## config.mk

```make
export PLATFORM = ihp-sg13g2
export DESIGN_NAME = uart_boot_loader
export DESIGN_NICKNAME = d
export VERILOG_FILES = /design/src/rtl/uart_boot_loader.sv
export SDC_FILE = /design/constraint.sdc
export NUM_CORES = 1
export LEC_CHECK = 0
export BUFFER_PORTS_ARGS = -buffer_cell sg13g2_buf_2
export CAP_MARGIN = 20
export CELL_PAD_IN_SITES_DETAIL_PLACEMENT = 1
export CELL_PAD_IN_SITES_GLOBAL_PLACEMENT = 2
export CORE_MARGIN = 20
export CORE_UTILIZATION = 25
export CTS_BUF_LIST = sg13g2_buf_2
export DETAILED_ROUTE_END_ITERATION = 16
export PLACE_DENSITY_LB_ADDON = 0.3
export SLEW_MARGIN = 0
export SYNTH_ARGS = -nofsm -noshare
export SYNTH_HDL_FRONTEND = slang
export SYNTH_SLANG_ARGS = --single-unit
```

## constraint.sdc

```tcl
create_clock -name clk -period 3.2 [get_ports clk]
set_input_delay 0.16 -clock clk [delete_from_list [all_inputs] [get_ports clk]]
set_output_delay 0.16 -clock clk [all_outputs]
set_load 0.05 [all_outputs]
```

## src/rtl/uart_boot_loader.sv

```systemverilog
// rtl/uart_boot_loader.sv - UART framed image loader driving the instruction-memory write port and core reset
module uart_boot_loader #(
    parameter int CLK_DIV    = 434,
    parameter int MAX_WORDS  = 512,
    parameter int ADDR_WIDTH = 32
) (
    input  logic                  clk,
    input  logic                  rst_n,
    input  logic                  rx_i,
    output logic [ADDR_WIDTH-1:0] inst_addr_o,
    output logic [31:0]           inst_data_o,
    output logic                  inst_w_enable_o,
    output logic                  core_rst_n_o,
    output logic                  busy_o,
    output logic                  done_o,
    output logic                  err_o
);
    localparam int CW = $clog2(CLK_DIV);
    localparam logic [CW-1:0] HALF = CW'(CLK_DIV / 2 - 1);
    localparam logic [CW-1:0] FULL = CW'(CLK_DIV - 1);

    typedef enum logic [1:0] {RX_IDLE, RX_START, RX_DATA, RX_STOP} rx_state_t;
    typedef enum logic [2:0] {SYNC, LEN0, LEN1, DATA, CSUM, DONE, ERR} state_t;

    rx_state_t     rx_state;
    logic          rx_meta, rx_sync, rx_prev;
    logic [CW-1:0] cnt;
    logic [2:0]    bit_idx;
    logic [7:0]    rx_byte;
    logic          rx_valid, rx_ferr;

    // Synchronizer flops reset high so the idle line never looks like a start edge.
    always_ff @(posedge clk or negedge rst_n) begin
        if (!rst_n) begin
            rx_meta  <= 1'b1;
            rx_sync  <= 1'b1;
            rx_prev  <= 1'b1;
            rx_state <= RX_IDLE;
            cnt      <= '0;
            bit_idx  <= '0;
            rx_byte  <= '0;
            rx_valid <= 1'b0;
            rx_ferr  <= 1'b0;
        end else begin
            rx_meta  <= rx_i;
            rx_sync  <= rx_meta;
            rx_prev  <= rx_sync;
            rx_valid <= 1'b0;
            rx_ferr  <= 1'b0;
            case (rx_state)
                RX_IDLE: begin
                    if (rx_prev && !rx_sync) begin
                        cnt      <= HALF;
                        rx_state <= RX_START;
                    end
                end
                RX_START: begin
                    if (cnt != '0) begin
                        cnt <= cnt - CW'(1);
                    end else if (rx_sync) begin
                        rx_state <= RX_IDLE;
                    end else begin
                        cnt      <= FULL;
                        bit_idx  <= '0;
                        rx_state <= RX_DATA;
                    end
                end
                RX_DATA: begin
                    if (cnt != '0) begin
                        cnt <= cnt - CW'(1);
                    end else begin
                        rx_byte <= {rx_sync, rx_byte[7:1]};
                        cnt     <= FULL;
                        bit_idx <= bit_idx + 3'd1;
                        if (bit_idx == 3'd7) rx_state <= RX_STOP;
                    end
                end
                default: begin
                    if (cnt != '0) begin
                        cnt <= cnt - CW'(1);
                    end else begin
                        rx_valid <= rx_sync;
                        rx_ferr  <= !rx_sync;
                        rx_state <= RX_IDLE;
                    end
                end
            endcase
        end
    end

    state_t      state;
    logic [7:0]  len_l;
    logic [15:0] n_words, word_cnt;
    logic [1:0]  byte_idx;
    logic [31:0] word_buf;
    logic [7:0]  sum;
    logic [15:0] len_word;

    assign len_word = {rx_byte, len_l};
    assign busy_o   = (state == LEN0) || (state == LEN1) || (state == DATA) || (state == CSUM);

    always_ff @(posedge clk or negedge rst_n) begin
        if (!rst_n) begin
            state           <= SYNC;
            len_l           <= '0;
            n_words         <= '0;
            word_cnt        <= '0;
            byte_idx        <= '0;
            word_buf        <= '0;
            sum             <= '0;
            inst_addr_o     <= '0;
            inst_data_o     <= '0;
            inst_w_enable_o <= 1'b0;
            core_rst_n_o    <= 1'b0;
            done_o          <= 1'b0;
            err_o           <= 1'b0;
        end else begin
            inst_w_enable_o <= 1'b0;
            // A framing error aborts the frame before any partial word can be written.
            if (rx_ferr && state != DONE && state != ERR) begin
                state <= ERR;
                err_o <= 1'b1;
            end else if (rx_valid) begin
                case (state)
                    SYNC: begin
                        if (rx_byte == 8'hA5) begin
                            state <= LEN0;
                            sum   <= '0;
                        end
                    end
                    LEN0: begin
                        len_l <= rx_byte;
                        state <= LEN1;
                    end
                    LEN1: begin
                        n_words  <= len_word;
                        word_cnt <= '0;
                        byte_idx <= '0;
                        if (len_word > 16'(MAX_WORDS)) begin
                            state <= ERR;
                            err_o <= 1'b1;
                        end else if (len_word == 16'd0) begin
                            state <= CSUM;
                        end else begin
                            state <= DATA;
                        end
                    end
                    DATA: begin
                        sum      <= sum + rx_byte;
                        word_buf <= {rx_byte, word_buf[31:8]};
                        byte_idx <= byte_idx + 2'd1;
                        if (byte_idx == 2'd3) begin
                            inst_w_enable_o <= 1'b1;
                            inst_data_o     <= {rx_byte, word_buf[31:8]};
                            inst_addr_o     <= ADDR_WIDTH'({word_cnt, 2'b00});
                            word_cnt        <= word_cnt + 16'd1;
                            if (word_cnt + 16'd1 == n_words) state <= CSUM;
                        end
                    end
                    CSUM: begin
                        if (rx_byte == sum) begin
                            state        <= DONE;
                            done_o       <= 1'b1;
                            core_rst_n_o <= 1'b1;
                        end else begin
                            state <= ERR;
                            err_o <= 1'b1;
                        end
                    end
                    ERR: begin
                        if (rx_byte == 8'hA5) begin
                            state <= LEN0;
                            err_o <= 1'b0;
                            sum   <= '0;
                        end
                    end
                    default: ;
                endcase
            end
        end
    end
endmodule

```

* Word level (Yosys, flattened, before mapping)
Cells that the tools add are included.
** Word-level totals
- Input port bits :: 3
- Logic and storage cells :: 137
- Register bits after elaboration :: 163
- Output and inout port bits :: 69
** Cells by class
- Add/subtract/negate cells :: 5
- Equality and inequality tests :: 29
- Bitwise gates (word level) :: 2
- Mux-type cells :: 45
- Reductions and logical operators :: 34
- Order comparisons :: 1
** Operators with widths (number)
- 2-to-1 mux 9 bit :: 5
- one-hot mux 16 bit (2 select lines) :: 1
- 2-to-1 mux 3 bit :: 10
- one-hot mux 9 bit (3 select lines) :: 1
- AND reduction 4 bit :: 5
- adder 16 x 1 -> 16 bit, second input constant :: 1
- equality test 16 bit :: 1
- > comparator 16 x 10 -> 1 bit, second input constant :: 1
- logical NOT 16 bit :: 1
- 2-to-1 mux 16 bit :: 1
- one-hot mux 8 bit (2 select lines) :: 1
- inequality test 3 bit, second input constant :: 5
- one-hot mux 3 bit (5 select lines) :: 1
- AND reduction 3 bit :: 5
- AND reduction 5 bit :: 3
- 2-to-1 mux 2 bit :: 7
- 2-to-1 mux 1 bit :: 13
- inequality test 3 x 1 -> 1 bit, second input constant :: 4
- inequality test 2 bit, second input constant :: 5
- equality test 3 bit, second input constant :: 3
- nonzero test 9 bit :: 1
- subtractor 9 x 1 -> 9 bit, second input constant :: 1
- adder 8 bit :: 1
- equality test 8 bit :: 1
- other kinds (25) :: 38

* Longest topological paths before layout
Gate-level depths: netlist of the first run.
- Depth after elaboration :: 7
- Mapped depth :: 12
- Depth with buffers taken out :: 8

* Worst setup path after synthesis of the first run
Ideal clock, no wire load.
- Kind :: register to register
- From :: reg cnt[0]
- To :: reg cnt[3]
- Required time :: 3078 ps
- Slack :: 1721 ps
- Data arrival time :: 1356 ps
- Period minus slack after synthesis :: 1479 ps
- Library setup time :: 122 ps
- Buffers on the path :: 4
- Cell stages (with the launch flop) :: 12
- Cell sequence :: dfrbpq_1 -> or4_1 -> buf_2 -> or4_1 -> buf_2 -> or3_1 -> buf_4 -> a221oi_1 -> buf_2 -> nor2_1 -> a21oi_1 -> o21ai_1
** Between the ends
- Word-level cells in the longest chain between the ends :: 3
- Elaborated cells on any way between the ends :: 9
- Classes of those cells :: 1 x add/sub; 1 x eq/ne; 4 x mux; 3 x reduce/logical
** RTL lines
- start: declaration :: RTL line 27 : logic [CW-1:0] cnt;
- start signal: assignment :: RTL line 59 : cnt <= cnt - CW'(1);
- start signal: assignment :: RTL line 70 : cnt <= cnt - CW'(1);
- start signal: assignment :: RTL line 80 : cnt <= cnt - CW'(1);
- subtractor 9 x 1 -> 9 bit / nonzero test 9 bit (equally long branches)
- 2-to-1 mux 9 bit, or another cell as far along :: RTL line 79 : if (cnt != '0) begin
- one-hot mux 9 bit (3 select lines) / AND reduction 3 bit (equally long branches)
Several ways; a longest one is shown, not always the timed one. The select of a mux whose other input is x is not followed.
A chain may end at the register's enable or synchronous reset.

* Worst setup path in the final report of the first run
- From :: reg word_cnt[2]
- To :: reg state[2]
** Between the ends
- Word-level cells in the longest chain between the ends :: 4
** RTL lines
- start: declaration :: RTL line 93 : logic [15:0] n_words, word_cnt;
- start signal: assignment :: RTL line 156 : word_cnt <= word_cnt + 16'd1;
- adder 16 x 1 -> 16 bit :: RTL line 157 : if (word_cnt + 16'd1 == n_words) state <= CSUM;
- equality test 16 bit :: RTL line 157
- inequality test 3 x 1 -> 1 bit (no source line)
- AND reduction 5 bit (no source line)
- end signal: assignment :: RTL line 157
- end signal: assignment :: RTL line 162 : state <= DONE;
- end signal: assignment :: RTL line 166 : state <= ERR;
- end: declaration :: RTL line 91 : state_t state;
No other way between the ends.

==> results.txt, run 1 <==
1st-pass router iterations: 4
IO Pins: 72
reg2reg end: state[2]$_DFFE_PN0P_
unrepaired setup endpoints after global routing: no
Initial Util: 25.5%
sw frac: 17.6%
Int Power: 3.04 mW
# DRC: 0
clock-pin slew on the worst setup and hold paths: 0.07 ns
most common cell in the netlist: dfrbpq_1
Synth Cell Area: 14200 um2
Worst-Margin Slew: 0.409 ns
initial antenna violation count: 1
Post-Syn Instances: 770
Worst VDD drop: 0.00328 V
Metal3 WL: 13.6 mm
CP Max Fanout: 7
grt ovf: 0
row cnt: 62
dpl hpwl: 20.8 mm
die height: 278 um
synth top area cells: dfrbpq_1 54%, mux2_1 12%, o21ai_1 5.8%
MaxCap Viol Count: 0
Total GRT Usage: 4.76%
Post-Route WL: 27.9 mm
synth warn: 1
R2R Setup Slk: 1.37 ns
Seq pwr share: 73.7%
Ant. Diodes: 0
Vias/cell: 6.41
WS Path Type: register to register
#FFs+latches synth: 155
Post-synth top cells: 155 x dfrbpq_1, 95 x mux2_1, 90 x o21ai_1
worst endpoint required time: 3.49 ns
fmax: 545 MHz
die area: 77300 um2
distinct cell type count after synthesis: 35
Synth Flop Type: dfrbpq_1
element type at the critical path end: register
Final min period: 1.83 ns
Seq/Total Area, Yosys: 53.6%
core area: 55700 um2
Final period util: 57.3%
Clk pwr share: 22.0%
Final Cell Area: 15000 um2
outcome: finished, violations left
number of global-route vias before repair: 6172
n_taps: 0
worst skew pair latency: 0.43 ns
final hold vios: 0
vias: 5631
Max Slew Vio Count: 0
Filler cells: 3970
pre-CTS WS: 1.35 ns
Worst Clk Skew: 0.0259 ns
CTS Sinks: 155
post-DR wirelength/cell: 31.8 um
# setup viols final: 0
Hold/Removal Path Class: input pin to async pin
Syn Area/Cell: 18.4 um2
Setup TNS Final: 0 ns
Post-CTS Setup Repair Bufs: 0
leakage: 2530 nW
I/O Buffers: 55
Worst setup endpoint: state[2]$_DFFE_PN0P_
placed insts: 824
CTS Root Buffer Type: buf_2
Inserted Clock Buffers: 49
share of layout cells above drive strength 1: 12.5%
sum of routed wire segments on Metal2: 14.2 mm
final setup margin: 1.37 ns
P_sw: 647 uW
post-synth top area share: 53.6%
slew margin rel.: 83.7%
detailed router's first-iteration violation count: 257
post-place instance area: 14500 um2
PD cells: 246 nW/um2
Die Wd: 278 um
P&R area growth vs syn: 5.77%
maximum buffer depth of the clock tree: 3
critical path launch point type: register
crit path from: word_cnt[2]$_DFFE_PN0P_
largest area contributor in the netlist: dfrbpq_1
Reg2Reg Depth: 7
failing checks: fanout limit
Finished Layout Cells: 879
Placer Congestion: 0.474
largest net degree at the start of global routing: 17
global-route wire length before repair: 43.1 mm
highest routed metal layer: Metal5
Comb pwr share: 4.3%
nets@finish: 879
DR WL Metal4: 139 um
worst reg2reg startpoint: word_cnt[2]$_DFFE_PN0P_
max-fanout violation count: 1
H-tree depth: 5
DRT antenna net count: 0
TritonCTS clock tree: built
Critical Path AT: 2.13 ns
[timing repair]
action	in CTS	in global routing
hold buffers	1	0
endpoints found under the hold margin	1	0
gates resized for setup	0	0
[registers in the layout, indices dropped and copies added (netlist names)]
name	cells
err_o	1
rx_ferr	1
rx_state	2
word_buf	24
len_l	8
state	3
rx_sync	1
byte_idx	2
cnt	9
rx_prev	1
bit_idx	3
sum	8
n_words	16
inst_w_enable_o	1
rx_meta	1
inst_data_o	32
inst_addr_o	16
word_cnt	16
rx_byte	8
rx_valid	1
done_o	1
[cell usage in the layout (no fill, tap or decap), drive strengths merged, types with 3 or more instances in the layout]
cell type and count:
buf 172, dfrbpq 155, mux2 95, o21ai 90, nand2 52, nor2 45, a21oi 41, inv 34
nand3 23, nor3 17, tielo 16, xor2 15, a21o 14, xnor2 13, nand2b 12, nor4 12
and2 11, nor2b 10, nand4 10, or2 9, a221oi 8, a22oi 7, or3 5, or4 4
and3 4, nand3b 3
[logic make-up (layout without fill, tap and decap cells)]
kind of cell,count (synthesis),count (layout),share of synthesized area (%)
simple gates,218,218,13.7
compound gates,160,160,11.0
flops,155,155,53.6
buf+inv,113,207,6.59
mux,95,95,12.2
xor+xnor,28,28,2.87
other cells,1,16,0.0512
[power groups by stage]
stage / clock network, mW / logic (mW) / registers (mW)
3_3_place_gp: 0 / 0.160 / 2.77
4_1_cts: 0.844 / 0.162 / 2.71
2_1_floorplan: 0 / 0.116 / 2.76
6_report: 0.811 / 0.160 / 2.72
5_1_grt: 0.919 / 0.180 / 2.71
3_5_place_dp: 0 / 0.161 / 2.77
[layer usage]
layer	vias to the layer above	global-route usage, %
Metal1	2954	-
Metal2	2647	10.9
Metal3	28	8.42
Metal4	2	0
Metal5	-	0
[worst max-delay path, cell delays in order (launching register included)]
cell      delay (ns)
dfrbpq_1        0.27
nand3_1         0.32
nor4_2          0.36
nand4_1         0.20
xnor2_1         0.14
nor4_2          0.22
nand2_1         0.09
o21ai_1         0.10
[stage by stage]
step | hold WS [ns] | power, mW | util [%]
4_1_cts | 0.141 | 3.72 | 26.9
2_1_floorplan | 0.184 | 2.87 | -
6_report | 0.136 | 3.69 | 26.9
5_1_grt | 0.110 | 3.81 | 26.9
3_5_place_dp | 0.187 | 2.93 | 26.0
3_3_place_gp | 0.186 | 2.93 | 26.0
[worst min path at each step]
stage | end | slack, ns | cells after the start
CTS | inst_data_o[16]$_DFFE_PN0P_ | 0.14 | 2
finish | inst_data_o[16]$_DFFE_PN0P_ | 0.14 | 2
global placement | rx_sync$_DFF_PN1_ | 0.19 | 0
floorplan | rx_sync$_DFF_PN1_ | 0.18 | 0
global route | inst_data_o[16]$_DFFE_PN0P_ | 0.11 | 2
detailed placement | rx_sync$_DFF_PN1_ | 0.19 | 0
[layout make-up]
type	count	area, um2	area share, %
Inverter	29	163	1.09
Sequential cell	155	7590	50.6
Clock buffer	49	445	2.97
Multi-Input combinational cell	501	5640	37.6
Clock inverter	5	27.2	0.182
Tie cell	16	116	0.775
Timing Repair Buffer	124	1010	6.73
Note: power is estimated with default switching activity, not from simulation.
==> inputs of run 2 (changes only) <==
Clock period 3.2 ns to 1.5 ns, I/O delays scaled along.
==> run 2 against run 1 <==
  * Combinational power rose by 130%
  * Core utilization rose by 1.5 points
  * Clock-buffer cell count did not move
  * Register-to-register slack got worse by 1.4 ns
  * Via count rose by 4.6%
  * The flow finishes with violations (fanout limit, setup timing)
==> results.txt, run 2 (synthesized netlist as in run 1, its figures left out) <==
Max Slew Vio Count: 0 (unchanged)
MaxCap Viol Count: 0 (unchanged)
element type at the critical path end: register (unchanged)
Worst path slowest cell: a221oi_1 (was nor4_2)
worst skew pair latency: 0.43 ns (about the same)
leading registers by flop count: inst_data_o: 32 flops, word_buf: 24 flops (unchanged)
Ant. Diodes: 0 (unchanged)
Filler cells: 4007 (was 3970)
row cnt: 62 (unchanged)
Worst VDD drop: 0.00435 V (was 0.00328 V)
CP peak stage delay: 0.27 ns (was 0.36 ns)
Placer Congestion: 0.474 (about the same)
Inserted Clock Buffers: 49 (unchanged)
Critical Path AT: 1.86 ns (was 2.13 ns)
1st-pass router iterations: 6 (was 4)
Post-Route WL: 29.0 mm (was 27.9 mm)
Final min period: 1.56 ns (was 1.83 ns)
largest net degree at the start of global routing: 17 (unchanged)
slew margin rel.: 86.5% (was 83.7%)
Final period util: 104% (was 57.3%)
vias: 5890 (was 5631)
share of layout cells above drive strength 1: 16.4% (was 12.5%)
core area: 55700 um2 (unchanged)
CP Cell Sequence: nand3_1, or4_1, o21ai_1, nand4_1, a221oi_1, buf_2, a21oi_2, a21o_1 (was nand3_1, nor4_2, nand4_1, xnor2_1, nor4_2, nand2_1, o21ai_1)
Worst Clk Skew: 0.0209 ns (was 0.0259 ns)
IO Pins: 72 (unchanged)
grt ovf: 0 (unchanged)
n_taps: 0 (unchanged)
critical path launch point type: register (unchanged)
die height: 278 um (unchanged)
final core occ: 28.5% (was 26.9%)
Largest Register: inst_data_o (unchanged)
CTS Root Buffer Type: buf_2 (unchanged)
maximum buffer depth of the clock tree: 3 (unchanged)
# DRC: 0 (unchanged)
P&R area growth vs syn: 11.8% (was 5.77%)
commonest cells after routing, fill and taps aside: 146 x dfrbpq_1, 124 x buf_2, 120 x buf_1 (was 155 x dfrbpq_1, 104 x buf_2, 95 x mux2_1)
max reg flops: 32 (unchanged)
CTS Sinks: 155 (unchanged)
nets@finish: 964 (was 879)
H-tree depth: 5 (unchanged)
WS Path Type: register to register (unchanged)
post-DR wirelength/cell: 30.1 um (was 31.8 um)
commonest non-fill, non-tap cell in the layout: dfrbpq_1 (unchanged)
TritonCTS clock tree: built (unchanged)
leakage: 2480 nW (was 2530 nW)
CP Max Fanout: 3 (was 7)
die area: 77300 um2 (unchanged)
max-fanout violation count: 1 (unchanged)
PD cells: 497 nW/um2 (was 246 nW/um2)
Hold/Removal Path Class: input pin to register (was input pin to async pin)
Die Wd: 278 um (unchanged)
outcome: finished, violations left (unchanged)
clock-pin slew on the worst setup and hold paths: 0.06 ns (was 0.07 ns)
unrepaired setup endpoints after global routing: yes (was no)
number of global-route vias before repair: 6576 (was 6172)
Worst-Margin Slew: 0.338 ns (was 0.409 ns)
detailed router's first-iteration violation count: 176 (was 257)
Vias/cell: 6.11 (was 6.41)
final hold vios: 0 (unchanged)
fmax: 642 MHz (was 545 MHz)
dpl hpwl: 22.1 mm (was 20.8 mm)
Initial Util: 25.5% (unchanged)
global-route wire length before repair: 45.5 mm (was 43.1 mm)
Hold WS: 0.115 ns (was 0.136 ns)
initial antenna violation count: 1 (unchanged)
final setup margin: -0.0569 ns (was 1.37 ns)
failing checks: fanout limit, setup timing (was fanout limit)
worst endpoint required time: 1.80 ns (was 3.49 ns)
DRT antenna net count: 0 (unchanged)
I/O Buffers: 55 (unchanged)
Total GRT Usage: 4.99% (was 4.76%)
# setup viols final: 3 (was 0)
run 2: metrics by stage:
stage | cell area, um2 | worst slack (ns) | power (mW) | cells | setup TNS, ns
CTS | 15800 | -0.0377 | 7.93 | 958 | -0.0777
global placement | 15200 | -0.0829 | 6.27 | 896 | -0.211
global route | 15800 | -0.185 | 8.16 | 964 | -0.556
floorplan | 14300 | 0.0214 | 6.13 | 785 | 0
finish | 15800 | -0.0569 | 7.87 | 964 | -0.139
detailed placement | 15200 | -0.112 | 6.27 | 896 | -0.294
run 2: worst paths after layout:
kind / startpoint / cells past startpoint / slack, ns / endpoint
max: word_cnt[6]$_DFFE_PN0P_ / 8 / -0.06 / state[0]$_DFFE_PN0P_
min: rx_i / 3 / 0.11 / rx_meta$_DFF_PN1_
max reg2reg: word_cnt[6]$_DFFE_PN0P_ / 8 / -0.06 / state[0]$_DFFE_PN0P_
min reg2reg: rx_meta$_DFF_PN1_ / 0 / 0.20 / rx_sync$_DFF_PN1_
max in group asynchronous: rst_n / 5 / 0.67 / inst_data_o[13]$_DFFE_PN0P_
min in group asynchronous: rst_n / 3 / 0.33 / n_words[14]$_DFFE_PN0P_
run 2: critical path, delay by kind of cell (launching register included):
| family | cells | cell delay (ns) |
|---|---|---|
| buf+inv | 1 | 0.16 |
| simple gates | 3 | 0.52 |
| compound gates | 4 | 0.58 |
| flops | 1 | 0.20 |
run 2: repair_timing:
action                                  in CTS  in global routing
endpoints found under the setup margin       4                 15
pin swaps                                    7                 11
cloned                                       0                  0
hold buffers                                 2                  0
setup buffers                                6                  8
endpoints found under the hold margin        4                  0
gates resized for setup                     12                 13
run 2: per-layer routing:
metal	up-vias	part of all wire (%)	routed length, um	track usage, %
Metal5	-	0.048	14	0
Metal4	2	0.96	278	0.0223
Metal2	2726	52	15200	11.7
Metal3	35	47	13500	8.54
Metal1	3127	-	-	-
run 2: final cells by class:
type / count / area [um2] / share of cell area (%)
Timing Repair Buffer: 209 / 1810 / 11.4
Clock inverter: 5 / 27.2 / 0.172
Inverter: 29 / 163 / 1.03
Multi-Input combinational cell: 501 / 5670 / 35.8
Tie cell: 16 / 116 / 0.733
Clock buffer: 49 / 445 / 2.81
Sequential cell: 155 / 7610 / 48.0
run 2: power by group:
group          internal, mW  switching [mW]
registers              5.72          0.0778
clock network         0.655            1.05
logic                 0.130           0.238
total                  6.51            1.36
==> inputs of run 3 (changes only) <==
Settings changed: CORE_UTILIZATION 25 to 38.
==> run 3 against run 2 <==
  * The flow finishes with violations (fanout limit)
  * Die area is 30% lower
  * Clock power is 3% lower
  * Sequential share of layout area is 0.50 points higher
  * Combinational power is 3% higher
  * Sequential power hardly changed
  * Critical path depth stayed put
  * Final cell count is 1.5% lower
  * Fmax is 4.8% higher
  * Hold slack worse by 0.079 ns
  * Clock skew is 0.016 ns higher
  * Clock-buffer cell count stayed put
  * Critical path type unchanged
==> results.txt, run 3 (synthesized netlist as in run 1, its figures left out) <==
core area: 36500 um2 (was 55700 um2)
# setup viols final: 0 (was 3)
Final min period: 1.49 ns (was 1.56 ns)
Largest Register: inst_data_o (unchanged)
Worst-Margin Slew: 0.249 ns (was 0.338 ns)
Metal3 WL: 12.4 mm (was 13.5 mm)
IO Pins: 72 (unchanged)
Initial Util: 38.9% (was 25.5%)
unrepaired setup endpoints after global routing: yes (unchanged)
post-DR wirelength/cell: 29.7 um (was 30.1 um)
Finished Layout Cells: 950 (was 964)
grt ovf: 0 (unchanged)
WS Path Type: register to register (unchanged)
Pwr Total: 7.85 mW (was 7.87 mW)
Critical Path AT: 1.78 ns (was 1.86 ns)
Filler cells: 2469 (was 4007)
TritonCTS clock tree: built (unchanged)
CTS Root Buffer Type: buf_2 (unchanged)
n_taps: 0 (unchanged)
sum of routed wire segments on Metal2: 15.5 mm (was 15.2 mm)
final setup margin: 0.0149 ns (was -0.0569 ns)
DRT antenna net count: 0 (unchanged)
crit path from: word_cnt[7]$_DFFE_PN0P_ (was word_cnt[6]$_DFFE_PN0P_)
initial antenna violation count: 0 (was 1)
outcome: finished, violations left (unchanged)
Inserted Clock Buffers: 49 (unchanged)
element type at the critical path end: register (unchanged)
leakage: 1290 nW (was 2480 nW)
slew margin rel.: 90.1% (was 86.5%)
nets@finish: 950 (was 964)
Worst VDD drop: 0.00660 V (was 0.00435 V)
worst skew pair latency: 0.44 ns (was 0.43 ns)
Hold/Removal Path Class: input pin to async pin (was input pin to register)
die height: 233 um (was 278 um)
DR WL Metal4: 335 um (was 278 um)
leading registers by flop count: inst_data_o: 32 flops, word_buf: 24 flops (unchanged)
clock-pin slew on the worst setup and hold paths: 0.08 ns (was 0.06 ns)
dpl hpwl: 21.5 mm (was 22.1 mm)
critical path launch point type: register (unchanged)
largest net degree at the start of global routing: 17 (unchanged)
Max Slew Vio Count: 0 (unchanged)
Worst Clk Skew: 0.0366 ns (was 0.0209 ns)
global-route wire length before repair: 44.1 mm (was 45.5 mm)
Final period util: 99.0% (was 104%)
worst reg2reg startpoint: word_cnt[7]$_DFFE_PN0P_ (was word_cnt[6]$_DFFE_PN0P_)
Die Wd: 233 um (was 278 um)
placed insts: 884 (was 896)
I/O Buffers: 55 (unchanged)
row cnt: 50 (was 62)
max reg flops: 32 (unchanged)
Setup TNS Final: 0 ns (was -0.139 ns)
vias: 5978 (was 5890)
share of layout cells above drive strength 1: 15.6% (was 16.4%)
CP Max Fanout: 3 (unchanged)
Total GRT Usage: 6.86% (was 4.99%)
1st-pass router iterations: 4 (was 6)
number of global-route vias before repair: 6428 (was 6576)
Post-Route WL: 28.2 mm (was 29.0 mm)
MaxCap Viol Count: 0 (unchanged)
die area: 54300 um2 (was 77300 um2)
CTS Sinks: 155 (unchanged)
commonest non-fill, non-tap cell in the layout: dfrbpq_1 (unchanged)
worst endpoint required time: 1.80 ns (about the same)
maximum buffer depth of the clock tree: 3 (unchanged)
detailed router's first-iteration violation count: 208 (was 176)
H-tree depth: 5 (unchanged)
Placer Congestion: 0.490 (was 0.474)
final hold vios: 0 (unchanged)
max-fanout violation count: 1 (unchanged)
Sequential cell area: 7600 um2 (was 7610 um2)
commonest cells after routing, fill and taps aside: 151 x dfrbpq_1, 123 x buf_2, 113 x buf_1 (was 146 x dfrbpq_1, 124 x buf_2, 120 x buf_1)
P&R area growth vs syn: 10.5% (was 11.8%)
fmax: 673 MHz (was 642 MHz)
pre-CTS WS: 0.000855 ns (was -0.112 ns)
R2R Setup Slk: 0.01 ns (was -0.06 ns)
Ant. Diodes: 0 (unchanged)
Vias/cell: 6.29 (was 6.11)
Multi-input gate area: 5680 um2 (was 5670 um2)
# DRC: 0 (unchanged)
failing checks: fanout limit (was fanout limit, setup timing)
PD cells: 501 nW/um2 (was 497 nW/um2)
==> run 3: cell type report <==
cell class,count,area share [%]
sequential,155,48.5
multi-input combinational,501,36.3
timing repair buffer,195,10.4
clock buffer,49,2.84
inverter,29,1.04
tie,16,0.741
clock inverter,5,0.174
==> run 3: through the flow <==
step | area [um2] | hold WS [ns] | util [%]
floorplan | 14300 | 0.126 | -
global placement | 15000 | 0.185 | 41.2
detailed placement | 15000 | 0.187 | 41.2
CTS | 15500 | 0.0442 | 42.6
global route | 15700 | 0.0126 | 43.0
finish | 15700 | 0.0357 | 43.0
==> run 3: critical path: stages, from the launching register on <==
cell and delay [ns]:
dfrbpq_1 0.20, nand3_1 0.18, or4_1 0.29, o21ai_1 0.11, nand4_1 0.15, a221oi_1 0.15, buf_2 0.12, nand2_1 0.06
o21ai_1 0.09
==> run 3: per-layer routing <==
metal / GRT usage [%] / up-vias / part of all wire [%]
Metal5: 0 / - / 0
Metal4: 0.00803 / 0 / 1.2
Metal3: 10.9 / 78 / 44
Metal2: 17.2 / 2805 / 55
Metal1: - / 3095 / -
==> run 3: worst paths after layout <==
| kind | to | depth (start not counted) |
|---|---|---|
| worst max-delay path | state[2]$_DFFE_PN0P_ | 8 |
| worst min-delay path | state[1]$_DFFE_PN0P_ | 2 |
| worst max register to register | state[2]$_DFFE_PN0P_ | 8 |
| worst min register to register | rx_sync$_DFF_PN1_ | 0 |
| max in group asynchronous | inst_addr_o[9]$_DFFE_PN0P_ | 3 |
| min in group clk | rx_meta$_DFF_PN1_ | 3 |
==> run 3: repair_timing <==
| action | CTS | global route |
|---|---|---|
| endpoints found under the hold margin | 1 | 0 |
| setup endpoints to repair | 4 | 25 |
| hold buffers | 1 | 0 |
| gates resized for setup | 3 | 18 |
| setup buffers | 2 | 9 |
| pin swaps | 3 | 13 |
==> run 3: power by group <==
group	total [mW]	switching (mW)	internal, mW
clock network	1.66	1.01	0.654
logic	0.380	0.253	0.126
registers	5.80	0.0780	5.73
